$ cat config.mk
export PLATFORM = ihp-sg13g2
export DESIGN_NAME = reg_dump_streamer
export DESIGN_NICKNAME = d
export VERILOG_FILES = /design/src/rtl/reg_dump_pkg.sv /design/src/rtl/reg_dump_snapshot.sv /design/src/rtl/reg_dump_streamer.sv
export SDC_FILE = /design/constraint.sdc
export NUM_CORES = 2
export LEC_CHECK = 0
export ABC_AREA = 1
export CAP_MARGIN = 30
export CORE_ASPECT_RATIO = 1.5
export CORE_UTILIZATION = 60
export CTS_CLUSTER_SIZE = 6
export DETAILED_ROUTE_END_ITERATION = 10
export DONT_BUFFER_PORTS = 1
export PLACE_DENSITY = 0.79
export SLEW_MARGIN = 20
export SYNTH_ARGS = -nofsm -noshare
export SYNTH_HDL_FRONTEND = slang
export SYNTH_HIERARCHICAL = 1
export SYNTH_SLANG_ARGS = --single-unit
$ cat constraint.sdc
create_clock -name clk -period 27.5 [get_ports clk]
set_input_delay 4.125 -clock clk [delete_from_list [all_inputs] [get_ports clk]]
set_output_delay 4.125 -clock clk [all_outputs]
set_load 0.05 [all_outputs]
$ cat src/rtl/reg_dump_pkg.sv
// Shared definitions for the register-dump streamer: default bus geometry,
// FSM state codes and the flat-bus word extractor.
// Optional feature macro: REG_DUMP_CHECKSUM_EN (adds the CSUM state).
package reg_dump_pkg;

  // Default geometry of the CPU debug bus
  localparam int unsigned NUM_REGS_DEF = 32;
  localparam int unsigned DATA_W_DEF   = 32;

  // Upper bounds handled by bus_word(); larger buses need these raised
  localparam int unsigned MAX_BUS_W  = 4096;
  localparam int unsigned MAX_WORD_W = 64;

  // FSM state encoding
  localparam int unsigned STATE_W = 3;
  typedef logic [STATE_W-1:0] state_t;

  localparam state_t ST_IDLE   = 3'd0;
  localparam state_t ST_SCAN   = 3'd1;
  localparam state_t ST_SEND   = 3'd2;
  localparam state_t ST_FINISH = 3'd3;
`ifdef REG_DUMP_CHECKSUM_EN
  localparam state_t ST_CSUM   = 3'd4;
`endif

  // Word idx of a flat bus with width-bit words; caller truncates to its width
  function automatic logic [MAX_WORD_W-1:0] bus_word(input logic [MAX_BUS_W-1:0] bus,
                                                     input int unsigned idx,
                                                     input int unsigned width);
    return MAX_WORD_W'(bus >> (idx * width));
  endfunction

endpackage

$ cat src/rtl/reg_dump_snapshot.sv
// Snapshot store for the register dump: NUM_REGS x DATA_W capture register,
// indexed read port and (with REG_DUMP_CHECKSUM_EN) the XOR of all words.
module reg_dump_snapshot
  import reg_dump_pkg::*;
#(
  parameter int unsigned NUM_REGS = NUM_REGS_DEF,
  parameter int unsigned DATA_W   = DATA_W_DEF,
  parameter int unsigned IDX_W    = $clog2(NUM_REGS + 1)
) (
  input  logic                       clk,
  input  logic                       reset,
  input  logic                       capture,
  input  logic [NUM_REGS*DATA_W-1:0] reg_debug,
  input  logic [IDX_W-1:0]           rd_index,
  output logic [DATA_W-1:0]          rd_data
`ifdef REG_DUMP_CHECKSUM_EN
  ,
  output logic [DATA_W-1:0]          csum
`endif
);

  localparam int unsigned SEL_W = (NUM_REGS > 1) ? $clog2(NUM_REGS) : 1;

  logic [DATA_W-1:0] snap [NUM_REGS];

  // Capture every word of the debug bus in the same cycle
  always_ff @(posedge clk or posedge reset) begin
    if (reset) begin
      for (int unsigned i = 0; i < NUM_REGS; i++) snap[i] <= '0;
    end else if (capture) begin
      for (int unsigned i = 0; i < NUM_REGS; i++)
        snap[i] <= DATA_W'(bus_word(MAX_BUS_W'(reg_debug), i, DATA_W));
    end
  end

  // Read mux; the index is only ever driven with values below NUM_REGS
  assign rd_data = snap[SEL_W'(rd_index)];

`ifdef REG_DUMP_CHECKSUM_EN
  // XOR reduction over the whole snapshot, skipped words included
  always_comb begin
    csum = '0;
    for (int unsigned i = 0; i < NUM_REGS; i++) csum = csum ^ snap[i];
  end
`endif

endmodule

$ cat src/rtl/reg_dump_streamer.sv
// Register-dump streamer: snapshots the flattened register-file debug bus on
// start and emits one (index, value) entry per valid/ready transfer,
// optionally omitting zero-valued registers.
// Optional feature macro: REG_DUMP_CHECKSUM_EN (trailing XOR checksum entry
// at index NUM_REGS).
module reg_dump_streamer
  import reg_dump_pkg::*;
#(
  parameter int unsigned NUM_REGS = NUM_REGS_DEF,
  parameter int unsigned DATA_W   = DATA_W_DEF,
  parameter int unsigned IDX_W    = $clog2(NUM_REGS + 1)
) (
  input  logic                       clk,
  input  logic                       reset,
  input  logic                       start,
  input  logic                       skip_zero,
  input  logic [NUM_REGS*DATA_W-1:0] reg_debug,
  output logic                       out_valid,
  input  logic                       out_ready,
  output logic [DATA_W-1:0]          out_data,
  output logic [IDX_W-1:0]           out_index,
  output logic                       busy,
  output logic                       done
);

  localparam logic [IDX_W-1:0] LAST_IDX = IDX_W'(NUM_REGS - 1);

  state_t            state, state_nxt;
  logic [IDX_W-1:0]  idx, idx_nxt;
  logic              mode, mode_nxt;
  logic              out_valid_nxt, busy_nxt, done_nxt;
  logic [DATA_W-1:0] out_data_nxt;
  logic [IDX_W-1:0]  out_index_nxt;
  logic              capture_c;
  logic              wrap_c;
  logic [DATA_W-1:0] snap_word;
`ifdef REG_DUMP_CHECKSUM_EN
  logic [DATA_W-1:0] csum_word;
`endif

  reg_dump_snapshot #(
    .NUM_REGS (NUM_REGS),
    .DATA_W   (DATA_W),
    .IDX_W    (IDX_W)
  ) u_snapshot (
    .clk       (clk),
    .reset     (reset),
    .capture   (capture_c),
    .reg_debug (reg_debug),
    .rd_index  (idx),
    .rd_data   (snap_word)
`ifdef REG_DUMP_CHECKSUM_EN
    ,
    .csum      (csum_word)
`endif
  );

  // Next-state and next-output logic; wrap_c marks "last register handled"
  always_comb begin
    state_nxt     = state;
    idx_nxt       = idx;
    mode_nxt      = mode;
    out_valid_nxt = out_valid;
    out_data_nxt  = out_data;
    out_index_nxt = out_index;
    busy_nxt      = busy;
    done_nxt      = 1'b0;
    capture_c     = 1'b0;
    wrap_c        = 1'b0;

    case (state)
      ST_IDLE: begin
        if (start) begin
          capture_c = 1'b1;
          mode_nxt  = skip_zero;
          idx_nxt   = '0;
          busy_nxt  = 1'b1;
          state_nxt = ST_SCAN;
        end
      end
      ST_SCAN: begin
        if (mode && (snap_word == '0)) begin
          if (idx == LAST_IDX) wrap_c = 1'b1;
          else                 idx_nxt = idx + IDX_W'(1);
        end else begin
          out_data_nxt  = snap_word;
          out_index_nxt = idx;
          out_valid_nxt = 1'b1;
          state_nxt     = ST_SEND;
        end
      end
      ST_SEND: begin
        if (out_ready) begin
          out_valid_nxt = 1'b0;
          if (idx == LAST_IDX) begin
            wrap_c = 1'b1;
          end else begin
            idx_nxt   = idx + IDX_W'(1);
            state_nxt = ST_SCAN;
          end
        end
      end
`ifdef REG_DUMP_CHECKSUM_EN
      ST_CSUM: begin
        if (out_ready) begin
          out_valid_nxt = 1'b0;
          done_nxt      = 1'b1;
          busy_nxt      = 1'b0;
          state_nxt     = ST_FINISH;
        end
      end
`endif
      ST_FINISH: begin
        state_nxt = ST_IDLE;
      end
      default: begin
        state_nxt = ST_IDLE;
      end
    endcase

    if (wrap_c) begin
`ifdef REG_DUMP_CHECKSUM_EN
      out_data_nxt  = csum_word;
      out_index_nxt = IDX_W'(NUM_REGS);
      out_valid_nxt = 1'b1;
      state_nxt     = ST_CSUM;
`else
      done_nxt  = 1'b1;
      busy_nxt  = 1'b0;
      state_nxt = ST_FINISH;
`endif
    end
  end

  // State and registered outputs
  always_ff @(posedge clk or posedge reset) begin
    if (reset) begin
      state     <= ST_IDLE;
      idx       <= '0;
      mode      <= 1'b0;
      out_valid <= 1'b0;
      out_data  <= '0;
      out_index <= '0;
      busy      <= 1'b0;
      done      <= 1'b0;
    end else begin
      state     <= state_nxt;
      idx       <= idx_nxt;
      mode      <= mode_nxt;
      out_valid <= out_valid_nxt;
      out_data  <= out_data_nxt;
      out_index <= out_index_nxt;
      busy      <= busy_nxt;
      done      <= done_nxt;
    end
  end

endmodule

$ cat ihp-sg13g2_excerpts/config.mk
# From ihp-sg13g2/config.mk (excerpt)
# A value set with ?= is a default, which the design's own settings replace.
export DONT_USE_CELLS += \
sg13g2_lgcp_1 \
sg13g2_sighold \
sg13g2_slgcp_1 \
sg13g2_dfrbp_2
export CORE_MARGIN ?= 17.5
export PLACE_DENSITY ?= 0.65
export MIN_ROUTING_LAYER    ?= Metal2
export MAX_ROUTING_LAYER    ?= Metal5
$ cat ihp-sg13g2_excerpts/tech.lef
# From ihp-sg13g2/lef/sg13g2_tech.lef (excerpt)
LAYER Metal1
  TYPE ROUTING ;
  DIRECTION HORIZONTAL ;
  PITCH 0.42 ;
  WIDTH 0.16 ;
END Metal1
LAYER Metal2
  TYPE ROUTING ;
  DIRECTION VERTICAL ;
  PITCH 0.48 ;
  WIDTH 0.20 ;
END Metal2
LAYER Metal3
  TYPE ROUTING ;
  DIRECTION HORIZONTAL ;
  PITCH 0.42 ;
  WIDTH 0.20 ;
END Metal3
LAYER Metal4
  TYPE ROUTING ;
  DIRECTION VERTICAL ;
  PITCH 0.48 ;
  WIDTH 0.20 ;
END Metal4
LAYER Metal5
  TYPE ROUTING ;
  DIRECTION HORIZONTAL ;
  PITCH 0.42 ;
  WIDTH 0.20 ;
END Metal5
# From ihp-sg13g2/lef/sg13g2_stdcell.lef (excerpt)
SITE CoreSite
  CLASS CORE ;
  SIZE 0.48 BY 3.78 ;
END CoreSite
$ cat ihp-sg13g2_excerpts/setRC.tcl
# From ihp-sg13g2/setRC.tcl (excerpt)
# Resistance in kohm and capacitance in pF, per um of wire. Final timing uses extracted values instead.
set_layer_rc -layer Metal2 -resistance 2.53519E-03 -capacitance 1.69121E-04
set_layer_rc -layer Metal3 -resistance 1.54329E-03 -capacitance 1.82832E-04
set_layer_rc -layer Metal4 -resistance 6.31424E-04 -capacitance 1.66454E-04
set_layer_rc -layer Metal5 -resistance 6.84051E-04 -capacitance 8.57431E-05
set_wire_rc -signal -resistance 2.07259E-03 -capacitance 1.73072E-04
set_wire_rc -clock -resistance 2.48603E-03 -capacitance 1.44812E-04
$ cat ihp-sg13g2_excerpts/cells.lib
/* Parts of the Liberty data used for synthesis and timing (excerpt, values as in the source).
   Cells: for some kinds of gate, the type with the most total area after synthesis. Some cells of
   the worst setup path after synthesis are included. Delay tables are given for some arcs of that
   path, cut to the rows and columns near its slews and loads. Where several tables fit an arc's
   edges, the slowest sets its delay; tables that set no delay on this path are left out. The other
   tables are samples, cut to their first index points. Other cells, attributes and tables are
   omitted. */
/* ihp-sg13g2/lib/sg13g2_stdcell_typ_1p20V_25C.lib */
library (sg13g2_stdcell_typ_1p20V_25C) {
  delay_model : table_lookup;
  capacitive_load_unit (1,pf);
  leakage_power_unit : "1pW";
  time_unit : "1ns";
  voltage_unit : "1V";
  input_threshold_pct_fall : 50;
  input_threshold_pct_rise : 50;
  nom_temperature : 25;
  nom_voltage : 1.2;
  output_threshold_pct_fall : 50;
  output_threshold_pct_rise : 50;
  slew_lower_threshold_pct_fall : 20;
  slew_lower_threshold_pct_rise : 20;
  slew_upper_threshold_pct_fall : 80;
  slew_upper_threshold_pct_rise : 80;
  operating_conditions (sg13g2_stdcell_typ_1p20V_25C) {
    process : 1;
    temperature : 25;
    voltage : 1.2;
  }
  lu_table_template (TIMING_DELAY_7x7ds1) {
    variable_1 : input_net_transition;
    variable_2 : total_output_net_capacitance;
  }
  power_lut_template (passive_POWER_7x1ds1) {
    variable_1 : input_transition_time;
  }
  cell (sg13g2_buf_4) {
    area : 14.5152;
    pin (X) {
      direction : "output";
      function : "A";
      timing () {
        related_pin : "A";
        timing_sense : positive_unate;
        timing_type : combinational;
        cell_rise (TIMING_DELAY_7x7ds1) {
          index_1 ("0.0186, 0.0966");
          index_2 ("0.001, 0.0936");
          values ( \
            "0.0708627, 0.146472", \
            "0.112562, 0.189354" \
          );
        }
      }
    }
    pin (A) {
      direction : "input";
      capacitance : 0.00370215;
    }
  }
  cell (sg13g2_dfrbpq_1) {
    area : 48.9888;
    cell_leakage_power : 510.516;
    pin (Q) {
      direction : "output";
      function : "IQ";
    }
    pin (CLK) {
      direction : "input";
      capacitance : 0.00276968;
      internal_power () {
        rise_power (passive_POWER_7x1ds1) {
          index_1 ("0.0186, 0.0966");
          values ( \
            "0.0110468, 0.0106605" \
          );
        }
      }
    }
    pin (D) {
      direction : "input";
      capacitance : 0.00141962;
    }
    pin (RESET_B) {
      direction : "input";
      capacitance : 0.00508666;
    }
    ff (IQ,IQN) {
      clear : "RESET_B'";
      clocked_on : "CLK";
      next_state : "D";
    }
  }
  cell (sg13g2_inv_1) {
    area : 5.4432;
    cell_leakage_power : 63.0032;
    pin (Y) {
      direction : "output";
      function : "!(A)";
      timing () {
        related_pin : "A";
        timing_sense : negative_unate;
        timing_type : combinational;
        cell_rise (TIMING_DELAY_7x7ds1) {
          index_1 ("0.0186, 0.0966");
          index_2 ("0.001, 0.0234, 0.039");
          values ( \
            "0.0205647, 0.0848969, 0.128137", \
            "0.0398334, 0.127379, 0.172342" \
          );
        }
      }
    }
    pin (A) {
      direction : "input";
      capacitance : 0.00286745;
    }
  }
  cell (sg13g2_mux2_1) {
    area : 18.144;
    cell_leakage_power : 246.339;
    pin (X) {
      direction : "output";
      function : "(!S*A0)+(S*A1)";
      timing () {
        related_pin : "S";
        timing_sense : negative_unate;
        timing_type : combinational;
        when : "(A0 * !A1)";
        cell_fall (TIMING_DELAY_7x7ds1) {
          index_1 ("0.0966, 0.174");
          index_2 ("0.001, 0.0234");
          values ( \
            "0.171992, 0.237997", \
            "0.193266, 0.259153" \
          );
        }
      }
    }
    pin (A0) {
      direction : "input";
      capacitance : 0.00278055;
    }
    pin (A1) {
      direction : "input";
      capacitance : 0.00288461;
    }
    pin (S) {
      direction : "input";
      capacitance : 0.00505031;
    }
  }
  cell (sg13g2_nand2_1) {
    area : 7.2576;
    cell_leakage_power : 81.2456;
    pin (Y) {
      direction : "output";
      function : "!(A*B)";
      timing () {
        related_pin : "B";
        timing_sense : negative_unate;
        timing_type : combinational;
        cell_fall (TIMING_DELAY_7x7ds1) {
          index_1 ("0.0186, 0.0966");
          index_2 ("0.001, 0.0234");
          values ( \
            "0.0350609, 0.128175", \
            "0.0596944, 0.16506" \
          );
        }
      }
    }
    pin (A) {
      direction : "input";
      capacitance : 0.00288593;
    }
    pin (B) {
      direction : "input";
      capacitance : 0.00297812;
    }
  }
  cell (sg13g2_o21ai_1) {
    area : 9.072;
    cell_leakage_power : 126.64;
    pin (Y) {
      direction : "output";
      function : "!((A1+A2)*B1)";
    }
    pin (A1) {
      direction : "input";
      capacitance : 0.00337155;
    }
    pin (A2) {
      direction : "input";
      capacitance : 0.0033406;
    }
    pin (B1) {
      direction : "input";
      capacitance : 0.00320963;
    }
  }
}
* Cells and area after synthesis, for the excerpt's cell types
** Cells by type
- dfrbpq_1 :: number 1074, area of all instances 52614.0 um2
- nand2_1 :: number 1978, area of all instances 14355.5 um2
- o21ai_1 :: number 738, area of all instances 6695.1 um2
- mux2_1 :: number 368, area of all instances 6677.0 um2
- inv_1 :: number 703, area of all instances 3826.6 um2
- buf_4 :: number 109, area of all instances 1582.2 um2
- types not in the excerpt (18) :: number 1248, area of all instances 13510.0 um2
- all cells :: number 6218, area of all instances 99260.3 um2

* Slew, load and delay along the worst setup path after synthesis
Ideal clock, no wire load.
** Launch
- Kind :: input port to flip-flop
- Arrival at the input port :: 4.1250 ns
** Arcs
- nand2_1 :: pins B->Y, edges rise->fall, input transition 0.0000 ns, load 0.0108 pF, arc delay 0.0687 ns
- inv_1 :: pins A->Y, edges fall->rise, input transition 0.0797 ns, load 0.0027 pF, arc delay 0.0418 ns
- buf_2 :: pins A->X, edges rise->rise, input transition 0.0319 ns, load 0.0152 pF, arc delay 0.0843 ns
- buf_4 :: pins A->X, edges rise->rise, input transition 0.0431 ns, load 0.0198 pF, arc delay 0.0994 ns
- buf_2 :: pins A->X, edges rise->rise, input transition 0.0379 ns, load 0.0186 pF, arc delay 0.0925 ns
- buf_2 :: pins A->X, edges rise->rise, input transition 0.0499 ns, load 0.0510 pF, arc delay 0.1475 ns
- mux2_1 :: pins S->X, edges rise->fall, input transition 0.1127 ns, load 0.0014 pF, arc delay 0.1777 ns
** End of the path
- Data arrival time :: 4.8368 ns
- Required time :: 27.3783 ns
- Path slack :: 22.5415 ns

==> run metrics <==
DR vias/cell=slightly below 7; Layout Utilization=0.665; placed wire-length estimate=224000 um; hold_buf cts=0; Well Taps=0; CTS tree=done; highest clock rate=152 MHz; Worst Setup End Kind=flop; Flop pwr share=0.466; post-layout instance area=between 0.1 and 0.15 sq mm; # Post-CTS Setup Buffers=0; Synth Net Count=a little over 7000; DIE AREA=0.196 sq mm; DRT iter0 DRCs=just over 4000; Tcrit/Tclk final=0.240; commonest non-fill, non-tap cells in the layout=nand2_1 (1978), dfrbpq_1 (1074), buf_1 (786); run status=complete, but fails checks; Metal2 wire length=125000 um; DRC errors left=0; WL per Instance=between 30 and 40 um; die width=around 370 um; setup slack, reg-to-reg=22.56 ns; # setup viols final=0; sequential fraction of the synthesis area=0.530; top-area cell type share of the netlist area=0.530; initial core utilization=0.604; clock sink count=1074; Comb pwr share=0.286; Fin Setup TNS=0 ns; max-fanout violation count=1; cell area after synthesis=a little under 0.1 sq mm; reg-to-reg startpoint=idx[2]; Synth warnings=4; gp weighted congestion=a little over 0.7; Buf/Inv on CP=13; Syn Inst Count=approximately 6200; largest net degree at the start of global routing=17; HP Start=u_snapshot/snap[619]; max_cap viols=0; Hold Violations, Final=0; post-synth cell types=24; Slowest-stage cell, CP=buf_1; Pint=around 5.2 mW; Place WS=about 20 ns; DR vias=~47000; synth top area cells=dfrbpq_1 (53%), nand2_1 (14%), nand3_1 (7.1%); Mapped Avg Cell Area=roughly 16 sq um; CP top delay family=buffers and inverters; Hold EP=u_snapshot/snap[619]; worst path arrival time=~7 ns; most common cell after layout, fill and taps aside=nand2_1; NumNets Final=between 7000 and 8000; I/O pin cnt=roughly 1100; final worst slack=20.91 ns; hold-critical path depth=2; Core ar.=0.164 sq mm; Area after DPL=between 0.09 and 0.1 sq mm; antenna violations before repair=11; switching pwr=~2.2 mW; CP dominant cell by count=buf_1; Root Buffer=buf_16; Switching Share=0.294; Pwr Density=between 60 and 70 mW/mm^2; reg2reg end=out_data[19]; Synth-to-Final Area Change=10.1%; Setup CP Type=in -> reg; site row count=approximately 130; CTS max path bufs=4; slew margin rel.=0.821; Static Leak=4260 nW; Max rail drop VDD=2.31 mV; Yosys reg bits=between 1000 and 1500; Ant. Diodes=0; post-CTS sizing=0; final worst path period need=~6.6 ns; WL final=about 270000 um; Routed Antenna Nets=0; failing checks=max-fanout violations; number of global-route vias before repair=44357; Clock transition at path regs=0.02 ns; Final Max Tran Viols=0; Die H=between 500 and 600 um; Worst path max stage delay=around 0.27 ns; clock buffer count from CTS=about 230; Startpoint Class=input pin; unrepaired setup endpoints after global routing=no; Worst Clk Skew=about 0.014 ns; layout cell share with drive strength beyond 1=0.0452; total power=7.32 mW; Total GRT Usage=0.175; crit path max fanout=8; grt ovf=0; Hold WC Path Type=reg -> reg; first-pass GRT wire length=379000 um; Metal3 routed WL=123000 um; critical path cell sequence=nand2_1, inv_1, buf_1, buf_1, buf_1, buf_1, buf_1, buf_1, buf_1, buf_1, buf_1, buf_1, buf_1, buf_1, nand2_1, o21ai_1; Port Buffer Count=0; CTS HTree Levels=5; clock share of power=0.248; Worst-Skew Late Latency=around 0.43 ns; post-synth top area cell=dfrbpq_1; reg2reg path depth=28; worst path required time=~28 ns; Tightest Pin Transition=approximately 0.45 ns; length of routed Metal4 wiring=23900 um; Initial DRT Pass Iterations=5
cell type report:
class / count / area [sq um]
clock buffer: 241 / 10900
fill: 7390 / 55000
inverter: 714 / 3930
multi-input combinational: 3997 / 36100
sequential: 1074 / 52600
timing repair buffer: 786 / 5700
kinds of logic (layout without fill, tap and decap cells):
| group | count (synthesis) | after routing | share of synthesized area |
|---|---|---|---|
| simple gates | 2879 | 2879 | 0.227 |
| buf+inv | 1147 | 1741 | 0.107 |
| xor+xnor | 3 | 3 | 0.000439 |
| flops | 1074 | 1074 | 0.530 |
| mux | 368 | 368 | 0.0673 |
| compound gates | 747 | 747 | 0.0683 |
cell usage after synthesis (all sizes together):
cell       n
nor2      45
nor4       1
nor2b     22
nor3       1
inv      714
xor2       1
mux2     368
dfrbpq  1074
a21oi      8
xnor2      2
nand3    780
buf      433
a22oi      1
nand2   2030
o21ai    738
power groups by stage:
stage	Sequential, mW	Clock (mW)	Combinational, mW
finish	3.41	1.82	2.09
global route	3.45	1.87	2.31
CTS	3.40	1.81	2.06
detailed placement	3.41	0	2.03
global placement	3.39	0	1.97
floorplan	3.49	0	1.62
state kept, by name, indices dropped and copies added, names as in the netlist:
signal / count
busy: 1
done: 1
idx: 6
mode: 1
out_data: 32
out_index: 6
out_valid: 1
state: 2
u_snapshot/snap: 1024
tightest hold or removal path, delay by kind of cell, from the launching register on:
kind / cells / cell delay (ns)
compound gates: 1 / 0.05
buf+inv: 1 / 0.04
flops: 1 / 0.16
stage by stage:
step	hold WS, ns	cells
floorplan	0.271	6218
global placement	0.282	6571
detailed placement	0.285	6571
CTS	0.293	6812
global route	0.300	6812
finish	0.291	6812
per-layer routing:
metal / vias up / share of wire / track usage
Metal5: - / 0.0021 / 0
Metal4: 50 / 0.088 / 0.0242
Metal3: 2555 / 0.45 / 0.279
Metal2: 22004 / 0.46 / 0.406
Metal1: 21907 / - / -
worst max-delay path by stage:
stage,from,to,slack (ns),cells past startpoint
2_1_floorplan,reset,u_snapshot/snap[0],6.03,1
3_3_place_gp,start,u_snapshot/snap[412],20.55,16
3_5_place_dp,start,u_snapshot/snap[268],20.48,16
4_1_cts,start,u_snapshot/snap[268],20.99,16
5_1_grt,start,u_snapshot/snap[268],20.70,16
6_report,start,u_snapshot/snap[405],20.91,16
Power figures use the tool's default switching activity.
